==> config.mk <==
export PLATFORM = asap7
export DESIGN_NAME = mux4_rr_arbiter
export DESIGN_NICKNAME = d
export VERILOG_FILES = /design/src/rtl/mux4_rr_arbiter.sv
export SDC_FILE = /design/constraint.sdc
export NUM_CORES = 1
export LEC_CHECK = 0
export ABC_AREA = 1
export BUFFER_PORTS_ARGS = -buffer_cell BUFx3_ASAP7_75t_R
export CORE_ASPECT_RATIO = 0.9
export CORE_MARGIN = 1.2
export CORE_UTILIZATION = 54
export CORNER = TC
export DETAILED_ROUTE_END_ITERATION = 8
export GPL_TIMING_DRIVEN = 0
export PLACE_DENSITY_LB_ADDON = 0.12
export SYNTH_ARGS = -nofsm -noshare
export SYNTH_HDL_FRONTEND = slang
export SYNTH_SLANG_ARGS = --single-unit
==> constraint.sdc <==
# times in ps, capacitances in fF
create_clock -name clk -period 910 [get_ports clk]
set_clock_uncertainty 20 [all_clocks]
set_input_delay 45.5 -clock clk [delete_from_list [all_inputs] [get_ports clk]]
set_output_delay 45.5 -clock clk [all_outputs]
set_load 2 [all_outputs]
==> src/rtl/mux4_rr_arbiter.sv <==
// Four-requester round-robin arbiter that steers the granted requester's data onto one shared output.
// Optional per-grant transfer limit enabled by the ARB_TIMEOUT_EN macro.
module mux4_rr_arbiter #(
    parameter int WIDTH    = 8,
    parameter int MAX_HOLD = 16
) (
    input  logic             clk,
    input  logic             rst_n,
    input  logic [3:0]       req,
    input  logic [WIDTH-1:0] din0,
    input  logic [WIDTH-1:0] din1,
    input  logic [WIDTH-1:0] din2,
    input  logic [WIDTH-1:0] din3,
    output logic [3:0]       gnt,
    output logic [1:0]       sel,
    output logic [WIDTH-1:0] dout,
    output logic             dout_valid,
    input  logic             dout_ready,
    output logic             busy
);

    typedef enum logic [0:0] {
        IDLE  = 1'b0,
        GRANT = 1'b1
    } state_t;

    state_t           r_state, w_state_nxt;
    logic [3:0]       r_gnt, w_gnt_nxt;
    logic [1:0]       r_sel, w_sel_nxt;
    logic [1:0]       r_ptr, w_ptr_nxt;
    logic [1:0]       w_winner;
    logic [1:0]       w_idx;
    logic             w_found;
    logic             w_force_rel;
    logic [WIDTH-1:0] w_mux;

`ifdef ARB_TIMEOUT_EN
    localparam int CW = $clog2(MAX_HOLD + 1);
    logic [CW-1:0] r_cnt, w_cnt_nxt;
    logic          w_xfer;
    logic          w_at_limit;
    logic          w_others;

    assign w_xfer      = dout_valid & dout_ready;
    assign w_at_limit  = ((r_cnt + CW'(1)) == CW'(MAX_HOLD));
    assign w_others    = |(req & ~r_gnt);
    assign w_force_rel = w_xfer & w_at_limit & w_others;
`else
    logic w_unused;
    assign w_unused    = dout_ready | (MAX_HOLD == 0);
    assign w_force_rel = 1'b0;
`endif

    // Round-robin search: first set request starting at ptr, wrapping modulo 4.
    always_comb begin
        w_winner = r_ptr;
        w_found  = 1'b0;
        w_idx    = r_ptr;
        for (int k = 0; k < 4; k++) begin
            w_idx = r_ptr + 2'(k);
            if (!w_found && req[w_idx]) begin
                w_winner = w_idx;
                w_found  = 1'b1;
            end else begin
                w_found  = w_found;
            end
        end
    end

    // Next-state logic: arbitration in IDLE, release or transfer counting in GRANT.
    always_comb begin
        w_state_nxt = r_state;
        w_gnt_nxt   = r_gnt;
        w_sel_nxt   = r_sel;
        w_ptr_nxt   = r_ptr;
`ifdef ARB_TIMEOUT_EN
        w_cnt_nxt   = r_cnt;
`endif
        case (r_state)
            IDLE: begin
                if (w_found) begin
                    w_state_nxt = GRANT;
                    w_gnt_nxt   = 4'b0001 << w_winner;
                    w_sel_nxt   = w_winner;
`ifdef ARB_TIMEOUT_EN
                    w_cnt_nxt   = {CW{1'b0}};
`endif
                end else begin
                    w_gnt_nxt   = 4'b0000;
                end
            end
            GRANT: begin
                if (!req[r_sel] || w_force_rel) begin
                    // Pointer moves past the releasing requester so it gets lowest priority next.
                    w_state_nxt = IDLE;
                    w_gnt_nxt   = 4'b0000;
                    w_ptr_nxt   = r_sel + 2'd1;
                end else begin
`ifdef ARB_TIMEOUT_EN
                    if (w_xfer) begin
                        w_cnt_nxt = w_at_limit ? {CW{1'b0}} : (r_cnt + CW'(1));
                    end else begin
                        w_cnt_nxt = r_cnt;
                    end
`else
                    w_state_nxt = GRANT;
`endif
                end
            end
            default: begin
                w_state_nxt = IDLE;
                w_gnt_nxt   = 4'b0000;
            end
        endcase
    end

    // State and grant registers with synchronous active-low reset.
    always_ff @(posedge clk) begin
        if (!rst_n) begin
            r_state <= IDLE;
            r_gnt   <= 4'b0000;
            r_sel   <= 2'd0;
            r_ptr   <= 2'd0;
`ifdef ARB_TIMEOUT_EN
            r_cnt   <= {CW{1'b0}};
`endif
        end else begin
            r_state <= w_state_nxt;
            r_gnt   <= w_gnt_nxt;
            r_sel   <= w_sel_nxt;
            r_ptr   <= w_ptr_nxt;
`ifdef ARB_TIMEOUT_EN
            r_cnt   <= w_cnt_nxt;
`endif
        end
    end

    // 4:1 data selection on the registered index.
    always_comb begin
        case (r_sel)
            2'd0:    w_mux = din0;
            2'd1:    w_mux = din1;
            2'd2:    w_mux = din2;
            2'd3:    w_mux = din3;
            default: w_mux = {WIDTH{1'b0}};
        endcase
    end

    assign gnt        = r_gnt;
    assign sel        = r_sel;
    assign busy       = (r_state == GRANT);
    assign dout       = (r_state == GRANT) ? w_mux : {WIDTH{1'b0}};
    assign dout_valid = (r_state == GRANT) & req[r_sel];

endmodule

# --- After elaboration in Yosys (flattened, before gate mapping) ---
# Cells that the tools add are included.
word_totals:
  register_bits: 9
  inputBits: 39
classes:
  n_addsub: 4
  n_lt_le_gt_ge: 5
  eq_ne: 4
  shift: 1
  n_mux: 25
  n_bitwise: 3
  reduce_logical: 9
ops:
  columns: ["cell", "n"]
  rows:
  - ["case mux 8 bit (4 select lines)", 1]
  - ["< comparator 2 x 3 -> 1 bit, second input constant", 5]
  - ["two-way mux 1 bit", 11]
  - ["binary-select mux 1 bit (select 2 bit)", 5]
  - ["two-way mux 4 bit", 2]
  - ["two-way mux 8 bit", 1]
  - ["case mux 4 bit (2 select lines)", 1]
  - ["two-way mux 2 bit", 3]
  - ["adder 2 x 1 -> 2 bit, second input constant", 2]
  - ["adder 2 bit, second input constant", 2]
  - ["equality test 2 bit, second input constant", 2]
  - ["AND reduction 2 bit", 2]
  - ["left shift 1 x 2 -> 4 bit, first input constant", 1]
  - ["logical AND 1 bit", 3]
  - ["zero test 1 bit", 3]
  - ["equality test 2 x 1 -> 1 bit, second input constant", 1]
  - ["zero test 2 bit", 1]
  - ["!= test 2 bit, second input constant", 1]
  - ["inverter 1 bit", 2]
  - ["case mux 1 bit (2 select lines)", 1]
  - ["bitwise AND 1 bit", 1]

# --- Depth between registers and ports, before layout ---
# Gate-level depths: netlist of the first run.
depth:
  depth_word: 15
  mapped_depth: 12

# --- Least setup slack after synthesis of the first run ---
# Ideal clock, no wire load.
synth_path:
  kind: "register -> register"
  startpoint: "register r_ptr[0]"
  endpoint: "register r_gnt[2], in the netlist gnt[2]"
  setup_time_ps: 21.6
  arrival_time_ps: 283.6
  setup_slack_ps: 584.8
  stages_incl_launch_ff: 13
  n_path_buf: 1
  period_less_slack_ps: 325.2
  cell_sequence: "DFFHQNx1 > BUFx6f > INVx5 > NAND2x1 > AOI21x1 > NOR2x2 > NAND3x2 > NOR2x2 > NAND2x1 > INVx1 > AOI21x1 > NAND2x1 > AOI21x1"
synth_between:
  elab_chain_cells: 15
  word_cells_on_any_way: 27
  classes_between: "3 x add/sub; 1 x shift; 17 x mux; 6 x reduce/logical"
synth_lines:
  columns: ["item", "line_no", "rtl"]
  rows:
  - ["start: declaration", "30", "logic [1:0] r_ptr, w_ptr_nxt;"]
  - ["start signal: assignment", "131", "r_ptr <= w_ptr_nxt;"]
  - ["branches (longest 13 deep; another with adder 2 x 1 -> 2 bit)", null, null]
  - ["two-way mux 4 bit (*)", "81", "if (w_found) begin"]
  - ["case mux 4 bit (2 select lines) (*)", "79", "case (r_state)"]
  - ["end signal: assignment", "129", "r_gnt <= w_gnt_nxt;"]
  - ["end: declaration", "28", "logic [3:0] r_gnt, w_gnt_nxt;"]
# Every way passes the cells marked *. The select of a mux whose other input is x is not followed.
# A chain may end at the register's enable or synchronous reset.

# --- Worst setup path in the final report of the first run ---
layout_path:
  startpoint: "register r_sel[0], in the netlist sel[0]"
  endpoint: "output port dout[6]"
layout_between:
  elab_chain_cells: 3
  word_cells_on_any_way: 6
  classes_between: "3 x eq/ne; 2 x mux; 1 x reduce/logical"
layout_lines:
  columns: ["item", "line_no", "rtl"]
  rows:
  - ["start: declaration", "29", "logic [1:0] r_sel, w_sel_nxt;"]
  - ["start signal: assignment", "130", "r_sel <= w_sel_nxt;"]
  - ["equality test 2 bit, or another cell as far along", "140", "case (r_sel)"]
  - ["case mux 8 bit (4 select lines) (*)", "140", null]
  - ["two-way mux 8 bit (*)", "152", "assign dout = (r_state == GRANT) ? w_mux : {WIDTH{1'b0}};"]
  - ["end: declaration", "16", "output logic [WIDTH-1:0] dout,"]
# Every way passes the cells marked *; elsewhere a longest branch is shown, timed or not.

==> results of run 1 <==
## logic make-up after synthesis
kind of cell	after synthesis	share of synthesized area
and+or+nand+nor	56	0.3445
DFF	9	0.1546
buffers and inverters	23	0.08333
AOI/OAI and AO/OA	57	0.3978
xor gates and xnor gates	2	0.01976
## final timing paths
kind	startpoint	end	slack, ps	cells after the start
max reg2reg	r_ptr[0]$_SDFFE_PN0P_	gnt[2]$_SDFFE_PN0P_	567	12
min reg2reg	gnt[1]$_SDFFE_PN0P_	gnt[1]$_SDFFE_PN0P_	50	3
min	rst_n	busy$_SDFF_PN0_	8	2
max	sel[0]$_SDFFE_PN0P_	dout[6]	553	7
## final cells by class
class	instances	area (sq um)
clock buffers	4	0.2916
flip-flops and latches	9	2.624
inverters	21	1.006
plain buffers	2	0.4082
well taps	38	1.108
repair buffers	53	4.636
fillers	163	6.911
multi-input cells	115	12.93
## placed cells by master (no fill, tap or decap), types with 2 or more instances in the layout
| cell | netlist | final |
|---|---|---|
| NOR2x2 | 2 | 2 |
| NAND2x1 | 22 | 22 |
| BUFx3 | 0 | 53 |
| INVx1 | 18 | 18 |
| NAND3x1 | 3 | 3 |
| BUFx2 | 0 | 4 |
| AO22x1 | 15 | 15 |
| OR3x1 | 2 | 2 |
| INVx2 | 2 | 2 |
| AND2x2 | 7 | 7 |
| OA21x2 | 12 | 12 |
| AOI21x1 | 12 | 12 |
| OAI21x1 | 12 | 12 |
| NOR3x1 | 2 | 2 |
| AOI22x1 | 2 | 2 |
| DFFHQNx1 | 9 | 9 |
| AO21x1 | 2 | 2 |
| NOR2x1 | 14 | 14 |
## per-stage QoR
stage	utilization	total power [mW]
after detailed placement	0.7593	0.1521
after global placement	0.7593	0.1503
final	0.7690	0.1590
after global routing	0.7690	0.1671
after CTS	0.7690	0.1604
after floorplan	-	0.1272
## metal layers
layer  vias up  share of wire
M4          32           0.14
M7           -              0
M1         613              -
M5           0          0.077
M6           0              0
M3          89           0.47
M2         728           0.31
## registers in the layout, summed over array words and instances (netlist names)
| signal | count |
|---|---|
| busy | 1 |
| gnt | 4 |
| r_ptr | 2 |
| sel | 2 |
## synthesized netlist by cell type (2+ instances only)
cell	n
NAND2x1	22
INVx1	18
AO22x1	15
NOR2x1	14
AOI21x1	12
OA21x2	12
OAI21x1	12
DFFHQNx1	9
AND2x2	7
NAND3x1	3
AO21x1	2
AOI22x1	2
INVx2	2
NOR2x2	2
NOR3x1	2
OR3x1	2
## worst register-to-register path: cells and delay by family, from the launching register on
family                 cells  stage delay (ps)
AO/OA/AOI/OAI              3               55
AND/OR/NAND/NOR            6              134
flip-flops                 1               59
buffers and inverters      3               63
## power by group
| part | internal [mW] | total [mW] | switching, mW |
|---|---|---|---|
| combinational | 0.0538 | 0.126 | 0.0721 |
| sequential | 0.0208 | 0.0247 | 0.00389 |
| clock | 0.00444 | 0.00844 | 0.00400 |
==> impl_metrics.csv, run 1 <==
group,metric,value,unit
floorplanning,dieArea,64.13,sq um
critical_path,cp_top_family,"compound AO/OA/AOI/OAI gates",
grt,grt.m4_usage,0.04353,
placement,portBuffers,53,
critical_path,required,845,ps
synth,synth_ff_type,"DFFHQNx1",
detailed_routing,dr.pass1.iters,3,
critical_path,cp_common_cell,"AO21x1",
synth,yosysUniqueCellTypes,27,
critical_path,path_max_fanout,10,
critical_path,crit_type,"reg -> out",
critical_path,cp.arrival,291,ps
sta,rsz0062_at_grt,"no",
critical_path,cp_slowest_cell,"DFFHQNx1",
detailed_routing,ant_nets,0,
synth,synth_top_area_share,0.1546,
cts,htreeDepth,1,
synth,synth-seq-cells,9,
synth,avgSynthCellArea,0.1154,sq um
critical_path,max_stage_delay,73,ps
cells_and_area,antenna_cells,0,
grt,use_m3,0.1503,
synth,yosysWarnings,1,
floorplanning,core,29.92,sq um
grt,grt_pass1_vias,1501,
synth,async_flop_share,0,
critical_path,path_cells,"INVx1 > NOR2x1 > AO22x1 > AO21x1 > AO21x1 > AND2x2 > BUFx3",
power,irDropWorstVdd,4331,uV
sta,final_max_slew_viol_count,0,
critical_path,start_kind,"register",
synth,yosys.area.top_type,"DFFHQNx1",
cts,postCtsHoldBufs,0,
cells_and_area,final_cell_count_no_fill,242,
detailed_routing,drc_errors,0,
placement,gp_congestion,0.5131,
grt,grt_start_max_net_pins,11,
sta,fin_tns_setup,0,ps
cts,clkTransAtPathRegs,18,ps
floorplanning,num_rows,19,
synth,synth.net_count,186,
power,power_density,6912,nW/um^2
cells_and_area,drive_gt1_frac,0.4314,
critical_path,cp.buffers_inverters,2,
detailed_routing,drt_iter0_drc,17,
min_path,hold_path.class,"in -> reg",
grt,grt_pass1_wl,618,microns
sta,period_minus_slack,356.6,ps
placement,place_inst,238,
critical_path,cp-end-kind,"output port",
floorplanning,dieHeight,7.718,microns
synth,synthCells,147,
floorplanning,ios,55,
sta,min_period_over_period,0.3919,
cells_and_area,stdcell_area,23.01,sq um
cts,cts_max_path_buffers,2,
sta,relSlewSlack,0.7802,
detailed_routing,drt_wl_total,376,microns
floorplanning,initial_core_util,0.5673,
sta,hold_violations,0,
cts,insertion_delay,38,ps
floorplanning,fp.dieW,8.309,microns
cts,cts_tree,"done",
synth,synth_area_leaders,"DFFHQNx1 (15%), AO22x1 (12%), NAND2x1 (11%)",
cts,cts_setup_buffers,0,
sta,finalSetupViolCount,0,
detailed_routing,wl_m2,117,microns
grt,grtUsagem2,0.1423,
cells_and_area,finalNetCount,244,
sta,holdWs,7.611,ps
grt,grt_busiest_layer,"M3",
detailed_routing,via_per_inst,6.041,
grt,grtUsageTotal,0.07441,
detailed_routing,vias,1462,
placement,post-place-ws,565.1,ps
placement,place_area,22.72,sq um
cts,root_buffer,"BUFx2",
synth,netlist_area,16.97,sq um
synth,seq_area_frac_synth,0.1546,
cts,cts.repair.resized,0,
cts,cts_buffers,3,
sta,fmax,2804,MHz
outcome,status,"completed",
cts,clock-sinks,9,
sta,worst_pin_slew,70.34,ps
power,p_leak,19.85,nW
grt,overflow,0,
flow_run,cap_violations,0,
detailed_routing,wl_m3,178,microns
sta,layout_setup_ws,553.4,ps
detailed_routing,wl_m4,51,microns
detailed_routing,wl_per_cell,1.554,microns
placement,dp_hpwl,337.6,microns
cells_and_area,syn_to_final_growth,35.57,%
Power figures use the tool's default switching activity.
==> run 2: changes to the inputs <==
--- a/config.mk
+++ b/config.mk
@@ -9,7 +9,7 @@
 export BUFFER_PORTS_ARGS = -buffer_cell BUFx3_ASAP7_75t_R
 export CORE_ASPECT_RATIO = 0.9
 export CORE_MARGIN = 1.2
-export CORE_UTILIZATION = 54
+export CORE_UTILIZATION = 50
 export CORNER = TC
 export DETAILED_ROUTE_END_ITERATION = 8
 export GPL_TIMING_DRIVEN = 0
==> constraint.sdc (replaced) <==
# times in ps, capacitances in fF
create_clock -name clk -period 335 [get_ports clk]
set_clock_uncertainty 20 [all_clocks]
set_input_delay 16.75 -clock clk [delete_from_list [all_inputs] [get_ports clk]]
set_output_delay 16.75 -clock clk [all_outputs]
set_load 2 [all_outputs]
==> impl_metrics.csv, run 2 (same netlist as run 1, synthesis figures left out) <==
group,metric,value,unit
grt,grt_start_max_net_pins,11,
cts,insertion_delay,38,ps
power,clock_power_share,0.045,
critical_path,cp-end-kind,"register",
floorplanning,fp.dieW,8.541,microns
critical_path,cp.arrival,338,ps
sta,fmax,2997,MHz
cells_and_area,syn_to_final_growth,51.72,%
critical_path,critPathLaunch,"r_ptr[0]$_SDFFE_PN0P_",
grt,overflow,0,
power,intPower,257.9,uW
cells_and_area,stdcell_area,25.75,sq um
cells_and_area,drive_gt1_frac,0.5378,
floorplanning,dieHeight,7.927,microns
critical_path,required,339,ps
power,irDropWorstVdd,5459,uV
critical_path,reg2reg_slack,1,ps
sta,period_minus_slack,333.7,ps
sta,worst_pin_slew,70.53,ps
grt,grt_pass1_vias,1635,
placement,place_area,22.72,sq um
critical_path,start_kind,"register",
detailed_routing,wl_m4,50,microns
placement,post-place-ws,-13.44,ps
critical_path,crit_end,"gnt[0]$_SDFFE_PN0P_",
grt,grt_pass1_wl,661,microns
cells_and_area,multi_input_area,13.72,sq um
outcome,status,"completed",
power,switching_power,248.1,uW
sta,relSlewSlack,0.7796,
sta,hold_violations,0,
cts,cts_tree,"done",
power,power_density,19650,nW/um^2
critical_path,r2r_end,"gnt[0]$_SDFFE_PN0P_",
sta,finalSetupViolCount,0,
cts,htreeDepth,1,
power,p_seq_frac,0.136,
cells_and_area,final_common_cell,"BUFx3",
cts,clkTransAtPathRegs,18,ps
critical_path,crit_type,"reg -> reg",
detailed_routing,wl_m2,140,microns
floorplanning,core,31.03,sq um
sta,holdWs,9.754,ps
detailed_routing,drc_errors,0,
detailed_routing,dr.pass1.iters,2,
power,finalPower,506.1,uW
cells_and_area,register_area,2.639,sq um
floorplanning,num_rows,19,
detailed_routing,drt_iter0_drc,10,
grt,grtUsageTotal,0.07662,
floorplanning,dieArea,67.70,sq um
cts,cts_buffers,3,
detailed_routing,wl_m3,229,microns
placement,dp_hpwl,347.6,microns
cells_and_area,finalNetCount,265,
cells_and_area,largest_reg_flops,4,
sta,min_period_over_period,0.9961,
sta,rsz0062_at_grt,"yes",
critical_path,path_max_fanout,5,
sta,layout_setup_ws,1.292,ps
critical_path,reg2regPathDepth,11,
cts,root_buffer,"BUFx2",
cells_and_area,final_cell_mix,"BUFx3 (69), NAND2x1 (18), INVx1 (17), AO22x1 (15)",
detailed_routing,wl_per_cell,1.715,microns
cts,cts_max_path_buffers,2,
power,switching_share,0.4903,
detailed_routing,ant_nets,0,
floorplanning,ios,55,
floorplanning,initial_core_util,0.5470,
flow_run,cap_violations,0,
detailed_routing,via_per_inst,6.110,
critical_path,r2r_start,"r_ptr[0]$_SDFFE_PN0P_",
placement,gp_congestion,0.5060,
cts,clock-sinks,9,
placement,portBuffers,53,
sta,final_max_slew_viol_count,0,
detailed_routing,vias,1607,
power,p_comb_frac,0.818,
detailed_routing,drt_wl_total,451,microns
cells_and_area,antenna_cells,0,
cells_and_area,nFillCells,150,
min_path,hold_path.class,"in -> reg",
power,p_leak,23.81,nW
## run 2: cell count changes in the layout (fill, tap and decap cells not counted), sizes merged
cell  before  now
BUF       59   80
## run 2: worst max-delay path, cell delays in order, from the launching register on
cell,delay [ps]
DFFHQNx1,63
BUFx3,26
XOR2x2,41
OAI21x1,19
NAND2x2,29
BUFx6f,25
OAI21x1,11
NAND2x1,17
NOR2x1,19
NOR3x2,19
NAND2x1,14
AOI21x1,13
## run 2: timing repair
action                                 4_1_cts  5_1_grt
cloned                                       0        1
setup endpoints to repair                    4        5
resized for setup                            0       18
pin swaps                                    6       13
hold buffers                                 2        0
setup buffers                                9        9
endpoints found under the hold margin        8        0
## run 2: per-stage QoR
| step | utilization | instances | setup TNS, ps |
|---|---|---|---|
| finish | 0.8299 | 263 | 0 |
| global route | 0.8299 | 263 | -42.08 |
| CTS | 0.7716 | 253 | 0 |
| detailed placement | 0.7321 | 238 | -41.83 |
| global placement | 0.7321 | 238 | -19.24 |
| floorplan | - | 147 | 0 |
## run 2: power by group through the flow
stage	Combinational, mW	Clock, mW	Sequential, mW
floorplan	0.278	0	0.0675
global placement	0.340	0	0.0685
detailed placement	0.345	0	0.0687
CTS	0.368	0.0228	0.0674
global route	0.433	0.0240	0.0698
finish	0.414	0.0230	0.0690
## run 2: area by class of cell
cell class              instances  area share
multi-input cells             115      0.5328
repair buffers                 74      0.2542
flip-flops and latches          9      0.1025
well taps                      38     0.04304
inverters                      21     0.04134
plain buffers                   2     0.01472
clock buffers                   4     0.01133
## run 2: routing by layer
layer	up-vias	part of all wire	global-route usage
M7	-	0	0
M6	0	0	0
M5	0	0.069	0.02783
M4	27	0.11	0.03746
M3	95	0.51	0.1684
M2	832	0.31	0.1378
M1	653	-	-
## run 2: worst min-delay path by stage
stage          start                    end  depth (start not counted)
6_report       rst_n    sel[1]$_SDFFE_PN0P_                          4
3_5_place_dp   rst_n        busy$_SDFF_PN0_                          2
5_1_grt        rst_n    sel[1]$_SDFFE_PN0P_                          4
2_1_floorplan  rst_n        busy$_SDFF_PN0_                          1
3_3_place_gp   rst_n        busy$_SDFF_PN0_                          2
4_1_cts        rst_n  r_ptr[0]$_SDFFE_PN0P_                          4
==> run 3: changes to the inputs <==
--- a/config.mk
+++ b/config.mk
@@ -7,7 +7,7 @@
 export LEC_CHECK = 0
 export ABC_AREA = 1
 export BUFFER_PORTS_ARGS = -buffer_cell BUFx3_ASAP7_75t_R
-export CORE_ASPECT_RATIO = 0.9
+export CORE_ASPECT_RATIO = 0.8
 export CORE_MARGIN = 1.2
 export CORE_UTILIZATION = 50
 export CORNER = TC
==> impl_metrics.csv, run 3 (same netlist as run 1, synthesis figures left out) <==
group,metric,value,unit
grt,overflow,0,
sta,fin_tns_setup,-1.567,ps
cts,clock-sinks,9,
cts,cts_buffers,3,
critical_path,path_cells,"BUFx6f > INVx8 > NAND2x2 > AOI21x1 > NOR2x2 > NAND3x2 > NOR2x2 > NAND2x2 > INVx2 > AOI21x1 > NAND2x1 > AOI21x1",
floorplanning,core,31.23,sq um
sta,period_minus_slack,336.4,ps
power,power_density,19330,nW/um^2
sta,finalSetupViolCount,2,
cts,insertion_delay,38,ps
grt,grt_start_max_net_pins,11,
detailed_routing,wl_m2,143,microns
detailed_routing,wl_m3,210,microns
cts,htreeDepth,1,
detailed_routing,wl_per_cell,1.631,microns
cts,clkTransAtPathRegs,18,ps
placement,gp_congestion,0.4809,
floorplanning,dieArea,67.83,sq um
cells_and_area,finalNetCount,264,
critical_path,cp_top_family,"simple AND/OR/NAND/NOR gates",
sta,relSlewSlack,0.7735,
outcome,violations,"setup timing",
cts,cts_tree,"done",
cts,root_buffer,"BUFx2",
detailed_routing,wl_m4,27,microns
cells_and_area,largest_reg_flops,4,
cells_and_area,syn_to_final_growth,49.06,%
detailed_routing,dr.pass1.iters,2,
floorplanning,num_rows,18,
floorplanning,initial_core_util,0.5434,
power,p_leak,23.16,nW
critical_path,cp.arrival,341,ps
cells_and_area,drive_gt1_frac,0.5179,
floorplanning,ios,55,
min_path,hold_path.class,"in -> reg",
critical_path,path_max_fanout,7,
detailed_routing,drt_wl_total,424,microns
detailed_routing,drt_iter0_drc,4,
grt,grt_pass1_wl,668,microns
sta,worst_pin_slew,72.47,ps
critical_path,crit_type,"reg -> reg",
cells_and_area,antenna_cells,0,
grt,grtUsageTotal,0.07378,
cells_and_area,final_cell_mix,"BUFx3 (69), NAND2x1 (19), INVx1 (17), AO22x1 (15)",
placement,dp_hpwl,331,microns
critical_path,start_kind,"register",
placement,post-place-ws,-12.02,ps
sta,hold_violations,0,
detailed_routing,drc_errors,0,
sta,rsz0062_at_grt,"yes",
detailed_routing,via_per_inst,6.138,
outcome,status,"finished, violations left",
critical_path,cp-end-kind,"register",
critical_path,required,339,ps
critical_path,cp_slowest_cell,"DFFHQNx1",
sta,final_max_slew_viol_count,0,
floorplanning,dieHeight,7.610,microns
sta,fmax,2973,MHz
critical_path,max_stage_delay,64,ps
detailed_routing,top_layer,"M5",
cts,cts_max_path_buffers,2,
floorplanning,fp.dieW,8.913,microns
cells_and_area,final_common_cell,"BUFx3",
sta,min_period_over_period,1.004,
sta,layout_setup_ws,-1.381,ps
detailed_routing,ant_nets,0,
grt,grt_pass1_vias,1555,
critical_path,cp.buffers_inverters,3,
critical_path,cp_common_cell,"AOI21x1",
power,irDropWorstVdd,4270,uV
placement,portBuffers,53,
detailed_routing,vias,1596,
flow_run,cap_violations,0,
==> run 3: path summary, 6_finish.rpt <==
check	slack (ps)	depth (start not counted)	endpoint	from
hold / removal	10	4	sel[1]$_SDFFE_PN0P_	rst_n
setup reg to reg	-1	12	gnt[3]$_SDFFE_PN0P_	r_ptr[0]$_SDFFE_PN0P_
setup / recovery	-1	12	gnt[3]$_SDFFE_PN0P_	r_ptr[0]$_SDFFE_PN0P_
hold reg to reg	50	3	gnt[2]$_SDFFE_PN0P_	gnt[2]$_SDFFE_PN0P_
==> run 3: layout make-up <==
type | count | area [sq um]
inverter | 21 | 1.064
fill | 160 | 5.934
buffer | 2 | 0.3791
tap | 36 | 1.050
timing repair buffer | 73 | 6.401
sequential | 9 | 2.624
multi-input combinational | 115 | 13.49
clock buffer | 4 | 0.2916
==> run 3: worst min-delay path: stages <==
cell and delay, ps:
BUFx2 15, BUFx3 19, OA21x2 17, OA21x2 15
==> run 3: metal layers <==
metal  up-vias  track usage
M1         652            -
M3          85       0.1524
M2         814       0.1467
M7           -            0
M4          45      0.02007
M5           0      0.04033
M6           0            0
==> run 3: through the flow <==
stage	hold WS (ps)	util	cell area (sq um)	std cells	total power, mW
2_1_floorplan	-0.1596	-	16.97	147	0.3456
3_3_place_gp	20.99	0.7255	22.66	236	0.4067
3_5_place_dp	21.30	0.7255	22.66	236	0.4123
4_1_cts	10.12	0.7638	23.85	250	0.4600
5_1_grt	11.11	0.8100	25.30	260	0.5121
6_report	9.754	0.8100	25.30	260	0.4891
==> run 3: power breakdown <==
part	internal (mW)	switching (mW)
clock network	0.0121	0.0107
logic	0.182	0.217
registers	0.0565	0.0107
==> run 3: timing repair <==
action / CTS / global route
gates cloned: 0 / 1
hold buffers: 2 / 0
setup buffers: 8 / 9
setup endpoints to repair: 4 / 7
hold endpoints to repair: 9 / 0
pin swaps: 5 / 12
resized for setup: 0 / 11
